==> config.mk <==
export PLATFORM = asap7
export DESIGN_NAME = cmd_decoder
export DESIGN_NICKNAME = d
export VERILOG_FILES = /design/src/rtl/cmd_decoder_pkg.sv /design/src/rtl/cmd_decoder_timeout_counter.sv /design/src/rtl/cmd_decoder.sv
export SDC_FILE = /design/constraint.sdc
export NUM_CORES = 1
export LEC_CHECK = 0
export BUFFER_PORTS_ARGS = -buffer_cell BUFx2_ASAP7_75t_R
export CAP_MARGIN = 10
export CORE_MARGIN = 1
export CORE_UTILIZATION = 55
export CORNER = TC
export DETAILED_ROUTE_END_ITERATION = 8
export PLACE_DENSITY_LB_ADDON = 0.3
export SYNTH_ARGS = -nofsm -noshare
export SYNTH_HDL_FRONTEND = slang
export SYNTH_SLANG_ARGS = --single-unit
==> constraint.sdc <==
# times in ps, capacitances in fF
create_clock -name clk -period 760 [get_ports clk]
set_input_delay 152 -clock clk [delete_from_list [all_inputs] [get_ports clk]]
set_output_delay 152 -clock clk [all_outputs]
set_load 3 [all_outputs]
==> src/rtl/cmd_decoder_pkg.sv <==
// Shared definitions for the PC command decoder: request codes, error codes,
// FSM state encoding and default timeout.
package cmd_decoder_pkg;

  typedef enum logic [2:0] {
    S_IDLE,
    S_GET_ADDR,
    S_CHECK,
    S_ISSUE,
    S_WAIT_DONE
  } state_t;

  typedef enum logic [1:0] {
    ERR_NONE    = 2'b00,
    ERR_CMD     = 2'b01,
    ERR_ADDR    = 2'b10,
    ERR_TIMEOUT = 2'b11
  } err_t;

  localparam logic [2:0] CODE_STATUS      = 3'd0;
  localparam logic [2:0] CODE_TEMP        = 3'd1;
  localparam logic [2:0] CODE_HUM         = 3'd2;
  localparam logic [2:0] CODE_CONT_T_ON   = 3'd3;
  localparam logic [2:0] CODE_CONT_H_ON   = 3'd4;
  localparam logic [2:0] CODE_CONT_T_OFF  = 3'd5;
  localparam logic [2:0] CODE_CONT_H_OFF  = 3'd6;

  localparam logic [7:0] REQ_MAX = 8'h06;

  localparam int unsigned DEFAULT_TIMEOUT_CYCLES = 50_000_000;

endpackage

==> src/rtl/cmd_decoder_timeout_counter.sv <==
// Saturating cycle counter; expired stays high once TIMEOUT_CYCLES-1 is reached.
module timeout_counter #(
  parameter int unsigned TIMEOUT_CYCLES = 16
) (
  input  logic clk,
  input  logic reset,
  input  logic clear,
  input  logic enable,
  output logic expired
);

  localparam int unsigned W = (TIMEOUT_CYCLES > 1) ? $clog2(TIMEOUT_CYCLES) : 1;
  localparam logic [W-1:0] LAST = W'(TIMEOUT_CYCLES - 1);

  logic [W-1:0] count;

  assign expired = (count == LAST);

  always_ff @(posedge clk) begin
    if (reset || clear) begin
      count <= '0;
    end else if (enable && !expired) begin
      count <= count + 1'b1;
    end
  end

endmodule

==> src/rtl/cmd_decoder.sv <==
// Two-byte PC command decoder: collects {code, address}, validates, hands the
// request to the sensor interface and waits for the reply to complete.
module cmd_decoder
  import cmd_decoder_pkg::*;
#(
  parameter int unsigned TIMEOUT_CYCLES = DEFAULT_TIMEOUT_CYCLES,
  parameter logic [7:0]  ADDR_MIN       = 8'h30,
  parameter logic [7:0]  ADDR_MAX       = 8'h39
) (
  input  logic       clk,
  input  logic       reset,
  input  logic [7:0] rx_data,
  input  logic       rx_valid,
  input  logic       cmd_ack,
  input  logic       resp_done,
  output logic       cmd_valid,
  output logic [2:0] cmd_code,
  output logic [7:0] cmd_addr,
  output logic       cont_temp,
  output logic       cont_hum,
  output logic       err_valid,
  output logic [1:0] err_code,
  output logic       busy
);

  state_t     state;
  logic [7:0] byte0;
  logic [7:0] byte1;
  logic       timer_clear;
  logic       timer_enable;
  logic       expired;

  // The timer only runs in the two waiting states and sits at zero elsewhere,
  // so every entry into a waiting state starts from a cleared count.
  assign timer_enable = (state == S_GET_ADDR) || (state == S_WAIT_DONE);
  assign timer_clear  = !timer_enable;

  timeout_counter #(
    .TIMEOUT_CYCLES(TIMEOUT_CYCLES)
  ) u_timer (
    .clk    (clk),
    .reset  (reset),
    .clear  (timer_clear),
    .enable (timer_enable),
    .expired(expired)
  );

  always_ff @(posedge clk) begin
    if (reset) begin
      state     <= S_IDLE;
      byte0     <= '0;
      byte1     <= '0;
      cmd_valid <= 1'b0;
      cmd_code  <= '0;
      cmd_addr  <= '0;
      cont_temp <= 1'b0;
      cont_hum  <= 1'b0;
      err_valid <= 1'b0;
      err_code  <= '0;
      busy      <= 1'b0;
    end else begin
      err_valid <= 1'b0;
      case (state)
        S_IDLE: begin
          if (rx_valid) begin
            byte0 <= rx_data;
            state <= S_GET_ADDR;
            busy  <= 1'b1;
          end
        end
        S_GET_ADDR: begin
          if (rx_valid) begin
            byte1 <= rx_data;
            state <= S_CHECK;
          end else if (expired) begin
            err_valid <= 1'b1;
            err_code  <= ERR_TIMEOUT;
            state     <= S_IDLE;
            busy      <= 1'b0;
          end
        end
        S_CHECK: begin
          if (byte0 > REQ_MAX) begin
            err_valid <= 1'b1;
            err_code  <= ERR_CMD;
            state     <= S_IDLE;
            busy      <= 1'b0;
          end else if (byte1 < ADDR_MIN || byte1 > ADDR_MAX) begin
            err_valid <= 1'b1;
            err_code  <= ERR_ADDR;
            state     <= S_IDLE;
            busy      <= 1'b0;
          end else begin
            cmd_valid <= 1'b1;
            cmd_code  <= byte0[2:0];
            cmd_addr  <= byte1;
            state     <= S_ISSUE;
          end
        end
        S_ISSUE: begin
          if (cmd_ack) begin
            cmd_valid <= 1'b0;
            state     <= S_WAIT_DONE;
            case (cmd_code)
              CODE_CONT_T_ON:  cont_temp <= 1'b1;
              CODE_CONT_H_ON:  cont_hum  <= 1'b1;
              CODE_CONT_T_OFF: cont_temp <= 1'b0;
              CODE_CONT_H_OFF: cont_hum  <= 1'b0;
              default: ;
            endcase
          end
        end
        S_WAIT_DONE: begin
          if (resp_done) begin
            state <= S_IDLE;
            busy  <= 1'b0;
          end else if (expired) begin
            err_valid <= 1'b1;
            err_code  <= ERR_TIMEOUT;
            state     <= S_IDLE;
            busy      <= 1'b0;
          end
        end
        default: begin
          state <= S_IDLE;
          busy  <= 1'b0;
        end
      endcase
    end
  end

endmodule

==> results.md, run 1 <==
- Flop-to-flop setup slack: 369 ps
- DRT iter0 DRCs: 72
- #FFs+latches synth: 63
- Clk_skew: 5.32 ps
- Comb power frac: 0.114
- Seq/Total Area, Yosys: 0.442
- Die height: 10.7 um
- R2R depth: 6
- DP Area: 44.4 sq um
- Syn nets: 329
- Switching share of power: 0.258
- Fin area: 45.6 sq um
- M3 WL post-DR: 299 um
- Relative slew slack: 0.478
- FF-to-FF End: u_timer.count[19]
- Adder-Cell Fraction of Synth Area: 0
- All-Layer GR Usage: 0.0768
- CTS buffer count: 9
- Min Tclk post-route: 402 ps
- Critical path capture point: u_timer.count[22]
- Post-synthesis cell count: 316
- LEAKAGE: 40.4 nW
- H-tree depth: 3
- Largest net degree at the start of global routing: 32
- Slew Limit Fails: 0
- I/O pins: 31
- Final Wtd Congestion: 0.527
- F_max: 2490 MHz
- Final setup fails: 0
- Ant diodes: 0
- Outcome: finished clean
- CTS max path bufs: 2
- # DRC: 0
- Setup repair bufs after CTS: 0
- Die area: 114 sq um
- Starting Density: 0.575
- Commonest non-fill, non-tap cell in the layout: DFFHQNx1
- Post-DP HPWL: 495 um
- Worst-Skew Late Latency: 60 ps
- Post-cts sizing count: 0
- Simple-gate area share of the yosys netlist: 0.281
- Routed wire per std cell: 1.66 um
- Hold Fails Final Rpt: 0
- CP Class: in2reg
- Layout Area Growth over Synthesis: 9.82%
- Clock power frac: 0.302
- Overflow after GRT: 0
- Worst Path Arrival: 448 ps
- P_int: 0.000134 W
- Nets@finish: 355
- WL M2: 292 um
- Routed WL: 677 um
- Tightest Hold Check Type: reg2reg
- Synth Cell Area: 41.6 sq um
- CP Launch Point: reset
- Tcrit/Tclk final: 0.528
- Final WS setup: 358 ps
- Port bufs: 30
- # rows: 31
- Via count: 2,840
- Clk slew on worst S/H paths: 29 ps
- Synth unique cells: 27
- Vias in the first global route: 2,592
- WL M4: 63 um
- Worst-Margin Slew: 167 ps
- CTS root buf: BUFx2
- Syn Area/Cell: 0.131 sq um
- Pre-CTS setup slack: 295 ps
- DR top layer: M5
- Compound-Gate Fraction of Synth Area: 0.175
- Crit end category: flop
- CTS tree: done
- RSZ-0062 raised after global routing: no
- Xor/xnor share of the synthesized area: 0.0347
- Clk sinks: 63
- R2R Path Start: u_timer.count[0]
- CP startpoint kind: input pin
- Crit Path Max Fanout: 31
- First-pass GRT wire length: 1.13 mm
- P_sw: 0.0000463 W
- Post-route ant nets: 0
- Share of cells above drive strength 1: 0.319
- Peak supply drop: 0.000887 V
- Warnings from Yosys: 1
- PD cells: 3940 nW/um^2
- Routed vias/inst: 6.98
- Core area: 72.3 sq um
- CTS Hold Buffers Added: 0
- Crit path required time: 806 ps
- MaxCap Viol Count: 0
- Largest family of logic cells by synthesized area: simple AND/OR/NAND/NOR gates
- Initial DRT Pass Iterations: 6
- Most frequent cells in the layout: 63 x DFFHQNx1, 40 x BUFx2, 39 x INVx1
- Setup TNS Final: 0 ps
- Seq pwr share: 0.584
- Die W: 10.7 um
==> final cells by class <==
class / instances / area, sq um
sequential: 63 / 18.4
clock buffer: 14 / 1.20
inverter: 39 / 1.71
fill: 410 / 26.7
tap: 62 / 1.81
timing repair buffer: 30 / 2.19
multi-input combinational: 199 / 20.4
==> flip-flops by register name (all words and copies together) (netlist names), 2 cells and up <==
signal and cells:
byte1 8, err_code 2, cmd_addr 8, state 3, cmd_code 3, byte0 8, u_timer.count 26
==> synthesized netlist by cell type <==
cell      number  area share
OR4x1         14       0.034
AND2x2        11       0.023
AOI221x1       1      0.0049
AND3x2         1      0.0025
OR2x2         10       0.021
DFFHQNx1      63        0.44
AOI211x1       1      0.0042
XOR2x2         8       0.031
AOI21x1        2      0.0056
AND3x1        15       0.032
AO221x1        3       0.011
BUFx2         14       0.025
OA211x2       30       0.084
NOR3x1         1      0.0039
OA21x2         4      0.0098
INVx1         39       0.041
BUFx3          1      0.0021
OAI21x1        9       0.025
AND2x4         1      0.0035
XNOR2x2        1      0.0039
NOR2x1         8       0.017
OR3x1         20       0.042
NAND2x1       35       0.074
OR5x1          7       0.020
AO21x1        13       0.027
AO32x1         1      0.0028
AND5x1         3      0.0084
==> logic make-up after synthesis <==
family                 count (synthesis)
AND/OR/NAND/NOR                      126
AO/OA/AOI/OAI                         64
flip-flops                            63
buffers and inverters                 54
XOR/XNOR                               9
==> power groups by stage <==
| stage | registers [W] | clock network, W | logic [W] |
|---|---|---|---|
| after floorplan | 0.000108 | 0 | 0.0000188 |
| after global placement | 0.000109 | 0 | 0.0000202 |
| after detailed placement | 0.000109 | 0 | 0.0000204 |
| after CTS | 0.000105 | 0.0000549 | 0.0000205 |
| after global routing | 0.000105 | 0.0000579 | 0.0000216 |
| final | 0.000105 | 0.0000544 | 0.0000205 |
==> worst min path at each step <==
stage           startpoint  cells past startpoint          end  slack (ps)
2_1_floorplan         busy                      1         busy          62
3_3_place_gp   cmd_addr[7]                      2  cmd_addr[7]          59
3_5_place_dp   cmd_addr[6]                      2  cmd_addr[6]          59
4_1_cts        cmd_addr[6]                      2  cmd_addr[6]          59
5_1_grt        cmd_addr[6]                      2  cmd_addr[6]          60
6_report       cmd_addr[6]                      2  cmd_addr[6]          58
==> worst max-delay path, cell delays in order <==
cell and delay [ps]:
BUFx2 30, INVx1 84, AND3x1 108, AND3x1 43, OR2x2 21
==> through the flow <==
step / util / hold WS, ps / cells / power, W
finish: 0.631 / 58.2 / 407 / 0.000180
floorplan: - / 62.1 / 316 / 0.000127
detailed placement: 0.615 / 59.0 / 393 / 0.000130
global route: 0.631 / 60.3 / 407 / 0.000185
CTS: 0.631 / 58.7 / 407 / 0.000180
global placement: 0.615 / 59.3 / 393 / 0.000129
==> routing by layer <==
layer / global-route usage / up-vias
M7: 0 / -
M2: 0.187 / 1503
M5: 0.0266 / 0
M6: 0 / 0
M1: - / 1147
M3: 0.136 / 162
M4: 0.0292 / 28
Note: power is estimated with default switching activity, not from simulation.
==> run 2, diff against run 1 <==
--- a/config.mk
+++ b/config.mk
@@ -5,10 +5,11 @@
 export SDC_FILE = /design/constraint.sdc
 export NUM_CORES = 1
 export LEC_CHECK = 0
+export ABC_AREA = 1
 export BUFFER_PORTS_ARGS = -buffer_cell BUFx2_ASAP7_75t_R
 export CAP_MARGIN = 10
 export CORE_MARGIN = 1
-export CORE_UTILIZATION = 55
+export CORE_UTILIZATION = 54
 export CORNER = TC
 export DETAILED_ROUTE_END_ITERATION = 8
 export PLACE_DENSITY_LB_ADDON = 0.3
==> constraint.sdc (replaced) <==
# times in ps, capacitances in fF
create_clock -name clk -period 360 [get_ports clk]
set_input_delay 72 -clock clk [delete_from_list [all_inputs] [get_ports clk]]
set_output_delay 72 -clock clk [all_outputs]
set_load 3 [all_outputs]
==> run 2 against run 1 <==
Compared with the run above: first-iteration DRC count fell by 38%; largest power group unchanged; sequential power rose by 110%; critical path depth rose by 4; routed wire length rose by 19%; total power rose by 140%.
==> results.md, run 2 <==
- LEAKAGE: 46.1 nW (was 40.4 nW)
- Setup TNS Final: 0 ps (unchanged)
- Largest net degree at the start of global routing: 25 (was 32)
- Nets@finish: 444 (was 355)
- Ys async rst share: 0 (unchanged)
- #FFs+latches synth: 63 (unchanged)
- Largest Register: u_timer.count (unchanged)
- Clk sinks: 63 (unchanged)
- Vias in the first global route: 3,154 (was 2,592)
- Share of the synthesized area in the top cell type: 0.365 (was 0.442)
- Placed Instances: 490 (was 393)
- Overflow after GRT: 0 (unchanged)
- PD cells: 7610 nW/um^2 (was 3940 nW/um^2)
- Critical-path cell list: NOR2x2, NAND2x1, NOR2x1, NAND2x2, OAI21x1, BUFx6f, NOR2x2, AOI21x1, OA21x2 (was BUFx2, INVx1, AND3x1, AND3x1, OR2x2)
- Outcome: finished clean (unchanged)
- Warnings from Yosys: 1 (unchanged)
- Worst Path Arrival: 371 ps (was 448 ps)
- Port bufs: 30 (unchanged)
- Fin cells: 506 (was 407)
- # rows: 35 (was 31)
- Syn nets: 408 (was 329)
- CTS buffer count: 9 (unchanged)
- Peak supply drop: 0.00230 V (was 0.000887 V)
- First-pass GRT wire length: 1.38 mm (was 1.13 mm)
- Crit Path Max Fanout: 15 (was 31)
- Hold Path Origin: rx_data[0] (was cmd_addr[6])
- Setup repair bufs after CTS: 0 (unchanged)
- Relative slew slack: 0.546 (was 0.478)
- Post-cts sizing count: 0 (unchanged)
- Layout Area Growth over Synthesis: 10.5% (was 9.82%)
- F_max: 3120 MHz
- CP startpoint kind: flop (was input pin)
- Min Tclk post-route: 320 ps
- Synth unique cells: 30 (was 27)
- CTS Hold Buffers Added: 0 (unchanged)
- Synth area leader: DFFHQNx1 (unchanged)
- Top cells by count, synth: 63 x DFFHQNx1, 58 x INVx1, 48 x NAND2x1, 32 x NOR2x1, 29 x AOI21x1 (was 63 x DFFHQNx1, 39 x INVx1, 35 x NAND2x1, 30 x OA211x2, 20 x OR3x1)
- Flop-to-flop setup slack: 40 ps (was 369 ps)
- Die height: 11.7 um (was 10.7 um)
- Most frequent cell after synthesis: DFFHQNx1 (unchanged)
- Commonest non-fill, non-tap cell in the layout: DFFHQNx1 (unchanged)
- Most frequent cells in the layout: 63 x DFFHQNx1, 58 x INVx1, 48 x NAND2x1 (was 63 x DFFHQNx1, 40 x BUFx2, 39 x INVx1)
- CTS tree: done (unchanged)
- Worst-Skew Late Latency: 65 ps (was 60 ps)
- Fin area: 55.7 sq um (was 45.6 sq um)
- Core area: 90.8 sq um (was 72.3 sq um)
- Hold Fails Final Rpt: 0 (unchanged)
- Die area: 136 sq um (was 114 sq um)
- Crit path required time: 411 ps (was 806 ps)
- Routed vias/inst: 6.46 (was 6.98)
- Tcrit/Tclk final: 0.889
- H-tree depth: 3 (unchanged)
- Share of cells above drive strength 1: 0.284 (was 0.319)
- Final setup fails: 0 (unchanged)
- DRT iter0 DRCs: 45 (was 72)
- Largest register FFs: 26 (unchanged)
- Routed WL: 806 um (was 677 um)
- Initial DRT Pass Iterations: 2 (was 6)
- Max incr delay on CP: 81 ps (was 108 ps)
- Via count: 3,268 (was 2,840)
- Starting Density: 0.554 (was 0.575)
- Crit end category: flop (unchanged)
- Slew Limit Fails: 0 (unchanged)
- Post-DP HPWL: 626 um (was 495 um)
- Top cells by area, synth: DFFHQNx1 36%, NAND2x1 8.3%, AOI21x1 6.7% (was DFFHQNx1 44%, OA211x2 8.4%, NAND2x1 7.4%)
- Routed wire per std cell: 1.59 um (was 1.66 um)
- Pre-CTS setup slack: 52.6 ps (was 295 ps)
- Final WS setup: 39.9 ps (was 358 ps)
- CP Launch Point: u_timer.count[14] (was reset)
- Clk_skew: 7.04 ps (was 5.32 ps)
- CP Class: reg2reg (was in2reg)
- Syn Area/Cell: 0.127 sq um (was 0.131 sq um)
- Final Power: 0.000424 W (was 0.000180 W)
- I/O pins: 31 (unchanged)
- DP Area: 54.0 sq um (was 44.4 sq um)
- MaxCap Viol Count: 0 (unchanged)
- Synth Cell Area: 50.3 sq um (was 41.6 sq um)
- Die W: 11.7 um (was 10.7 um)
- Post-route ant nets: 0 (unchanged)
- Worst-Margin Slew: 145 ps (was 167 ps)
- # DRC: 0 (unchanged)
- All-Layer GR Usage: 0.0767 (was 0.0768)
- Clk slew on worst S/H paths: 39 ps (was 29 ps)
- CP most frequent cell: NOR2x2 (was AND3x1)
- RSZ-0062 raised after global routing: no (unchanged)
- Final Wtd Congestion: 0.539 (was 0.527)
- CTS max path bufs: 2 (unchanged)
- R2R Path Start: u_timer.count[14] (was u_timer.count[0])
- Tightest Hold Check Type: in2reg (was reg2reg)
- Synth Flop Type: DFFHQNx1 (unchanged)
- Ant diodes: 0 (unchanged)
- CTS root buf: BUFx2 (unchanged)
- Slowest cell on crit path: DFFHQNx1 (was AND3x1)
- Seq/Total Area, Yosys: 0.365 (was 0.442)
- Post-synthesis cell count: 395 (was 316)
## run 2: cells by family after synthesis
group	Yosys count	share of synthesized area
simple gates	158	0.335
compound gates	102	0.224
buf+inv	72	0.0765
flops	63	0.365
## run 2: critical path, delay by kind of cell, from the launching register on
family	cells	cell delay (ps)
AO/OA/AOI/OAI	3	81
AND/OR/NAND/NOR	5	95
flip-flops	1	81
buffers and inverters	1	43
## run 2: layout make-up
cell class              count  area [sq um]
clock buffers              11          1.21
flip-flops and latches     63          18.4
well taps                  70          2.04
multi-input cells         260          28.1
repair buffers             35          2.68
inverters                  62          2.77
fillers                   482          35.2
clock inverters             5         0.452
## run 2: layer usage
metal	up-vias	wire [um]	GRT usage	part of all wire
M7	-	0	0	0
M5	0	24	0.0251	0.030
M6	0	0	0	0
M1	1357	-	-	-
M3	122	373	0.142	0.46
M2	1759	355	0.185	0.44
M4	30	52	0.0239	0.065
## run 2: worst paths after layout
path	to	cells past startpoint
min reg2reg	cmd_addr[0]	1
max	u_timer.count[11]	9
max reg2reg	u_timer.count[11]	9
min	byte0[0]	2
## run 2: per-stage QoR
step,hold WS [ps],utilization
after floorplan,51.4,-
after global placement,52.4,0.594
after detailed placement,52.9,0.594
after CTS,31.9,0.613
after global routing,26.1,0.613
final,32.9,0.613
## run 2: power breakdown
part	total, W	internal (W)	switching, W
clock network	0.000150	0.0000651	0.0000853
registers	0.000220	0.000214	0.00000580
logic	0.0000532	0.0000208	0.0000324
total	0.000424	0.000300	0.000123
==> run 3, diff against run 2 <==
--- a/config.mk
+++ b/config.mk
@@ -9,8 +9,9 @@
 export BUFFER_PORTS_ARGS = -buffer_cell BUFx2_ASAP7_75t_R
 export CAP_MARGIN = 10
 export CORE_MARGIN = 1
-export CORE_UTILIZATION = 54
+export CORE_UTILIZATION = 55
 export CORNER = TC
+export CTS_BUF_LIST = BUFx8_ASAP7_75t_R
 export DETAILED_ROUTE_END_ITERATION = 8
 export PLACE_DENSITY_LB_ADDON = 0.3
 export SYNTH_ARGS = -nofsm -noshare
==> run 3 against run 2 <==
Compared with the run above: flip-flop and latch count unchanged; non-clock buffer count unchanged; fmax up 7.0%; via count up 0.64%; critical path type unchanged; largest cell class unchanged; largest power group unchanged.
==> results.md, run 3 (synthesized netlist as in run 2, its figures left out) <==
- PD cells: 8270 nW/um^2 (was 7610 nW/um^2)
- Ant diodes: 0 (unchanged)
- Hold Fails Final Rpt: 0 (unchanged)
- Share of cells above drive strength 1: 0.284 (unchanged)
- Port bufs: 30 (unchanged)
- CP startpoint kind: flop (unchanged)
- Largest Register: u_timer.count (unchanged)
- CTS root buf: BUFx8 (was BUFx2)
- First-pass GRT wire length: 1.31 mm (was 1.38 mm)
- Crit Path Max Fanout: 12 (was 15)
- Slowest cell on crit path: DFFHQNx1 (unchanged)
- Post-route ant nets: 0 (unchanged)
- Clk sinks: 63 (unchanged)
- Most frequent cells in the layout: 63 x DFFHQNx1, 58 x INVx1, 48 x NAND2x1 (unchanged)
- Core area: 89.8 sq um (was 90.8 sq um)
- Worst-Skew Late Latency: 55 ps (was 65 ps)
- Post-DP HPWL: 603 um (was 626 um)
- H-tree depth: 3 (unchanged)
- # rows: 35 (unchanged)
- Min Tclk post-route: 299 ps (was 320 ps)
- Worst Path Arrival: 341 ps (was 371 ps)
- Die height: 11.6 um (was 11.7 um)
- CTS max path bufs: 2 (unchanged)
- Pre-CTS setup slack: 60.5 ps (was 52.6 ps)
- Setup repair bufs after CTS: 0 (unchanged)
- Worst-Margin Slew: 145 ps (about the same)
- Clk_skew: 3.80 ps (was 7.04 ps)
- Die W: 11.6 um (was 11.7 um)
- Routed WL: 790 um (was 806 um)
- Multi-input gate area in the final layout: 28.1 sq um (unchanged)
- Initial DRT Pass Iterations: 2 (unchanged)
- Overflow after GRT: 0 (unchanged)
- CTS tree: done (unchanged)
- Routed vias/inst: 6.50 (was 6.46)
- Die area: 134 sq um (was 136 sq um)
- Commonest non-fill, non-tap cell in the layout: DFFHQNx1 (unchanged)
- MaxCap Viol Count: 0 (unchanged)
- All-Layer GR Usage: 0.0747 (was 0.0767)
- # DRC: 0 (unchanged)
- Outcome: finished clean (unchanged)
- Tcrit/Tclk final: 0.831 (was 0.889)
- Post-cts sizing count: 0 (unchanged)
- Layout Area Growth over Synthesis: 12.0% (was 10.5%)
- RSZ-0062 raised after global routing: no (unchanged)
- Tightest Hold Check Type: in2reg (unchanged)
- Largest register FFs: 26 (unchanged)
- DRT iter0 DRCs: 37 (was 45)
- Setup TNS Final: 0 ps (unchanged)
- CP Class: reg2reg (unchanged)
- LEAKAGE: 46.9 nW (was 46.1 nW)
- Slew Limit Fails: 0 (unchanged)
- I/O pins: 31 (unchanged)
- CTS Hold Buffers Added: 0 (unchanged)
- Relative slew slack: 0.548 (was 0.546)
- CTS buffer count: 9 (unchanged)
- Peak supply drop: 0.00248 V (was 0.00230 V)
- Starting Density: 0.561 (was 0.554)
- Max incr delay on CP: 71 ps (was 81 ps)
- Final Wtd Congestion: 0.550 (was 0.539)
- Final setup fails: 0 (unchanged)
- Routed wire per std cell: 1.56 um (was 1.59 um)
- Seq. cell area: 18.4 sq um (unchanged)
- Via count: 3,289 (was 3,268)
- Largest net degree at the start of global routing: 25 (unchanged)
- Final WS setup: 60.9 ps (was 39.9 ps)
- Crit path required time: 402 ps (was 411 ps)
- Vias in the first global route: 3,026 (was 3,154)
- F_max: 3340 MHz (was 3120 MHz)
- Critical-path cell list: NOR2x2, NAND2x2, NOR2x2, NAND2x2, OAI21x1, BUFx3, OR2x4, AOI21x1, AND2x4 (was NOR2x2, NAND2x1, NOR2x1, NAND2x2, OAI21x1, BUFx6f, NOR2x2, AOI21x1, OA21x2)
- Nets@finish: 444 (unchanged)
- Clk slew on worst S/H paths: 19 ps (was 39 ps)
- Crit end category: flop (unchanged)
- # fillers: 471 (was 482)
[run 3: worst max-delay path: cells and delay by family, from the launching register on]
kind,cells,cell delay [ps]
AO/OA/AOI/OAI,2,27
buffers and inverters,1,36
flip-flops,1,71
AND/OR/NAND/NOR,6,152
[run 3: final cells by class]
cell class | instances | share of cell area
Tap cell | 70 | 0.0362
Clock inverter | 7 | 0.0158
Inverter | 62 | 0.0491
Multi-Input combinational cell | 260 | 0.499
Timing Repair Buffer | 35 | 0.0465
Sequential cell | 63 | 0.326
Clock buffer | 9 | 0.0279
[run 3: per-stage QoR]
step	power, W	hold slack [ps]	cell area (sq um)	instances	utilization
after floorplan	0.000276	51.4	50.3	395	-
after global placement	0.000282	52.6	53.9	490	0.600
after detailed placement	0.000283	53.5	53.9	490	0.600
after CTS	0.000469	50.1	56.4	506	0.628
after global routing	0.000478	47.4	56.4	506	0.628
final	0.000466	49.5	56.4	506	0.628
[run 3: per-layer routing]
layer / GRT usage / wire [um] / vias to the layer above
M1: - / - / 1357
M2: 0.177 / 346 / 1767
M3: 0.136 / 362 / 132
M4: 0.0232 / 51 / 33
M5: 0.0320 / 30 / 0
M6: 0 / 0 / 0
M7: 0 / 0 / -
[run 3: worst paths after layout]
check                           to  cells after the start  slack, ps              from
setup reg to reg  u_timer.count[4]                      9         61  u_timer.count[0]
setup / recovery  u_timer.count[4]                      9         61  u_timer.count[0]
hold / removal            byte0[0]                      2         49        rx_data[0]
hold reg to reg        cmd_addr[3]                      1         53       cmd_addr[3]
[run 3: where the power goes]
part,leakage [nW],total (W),switching (W),internal [W]
combinational,30.0,0.0000531,0.0000323,0.0000208
clock,2.98,0.000191,0.0000946,0.0000963
sequential,13.9,0.000222,0.00000569,0.000217
total,46.9,0.000466,0.000133,0.000334
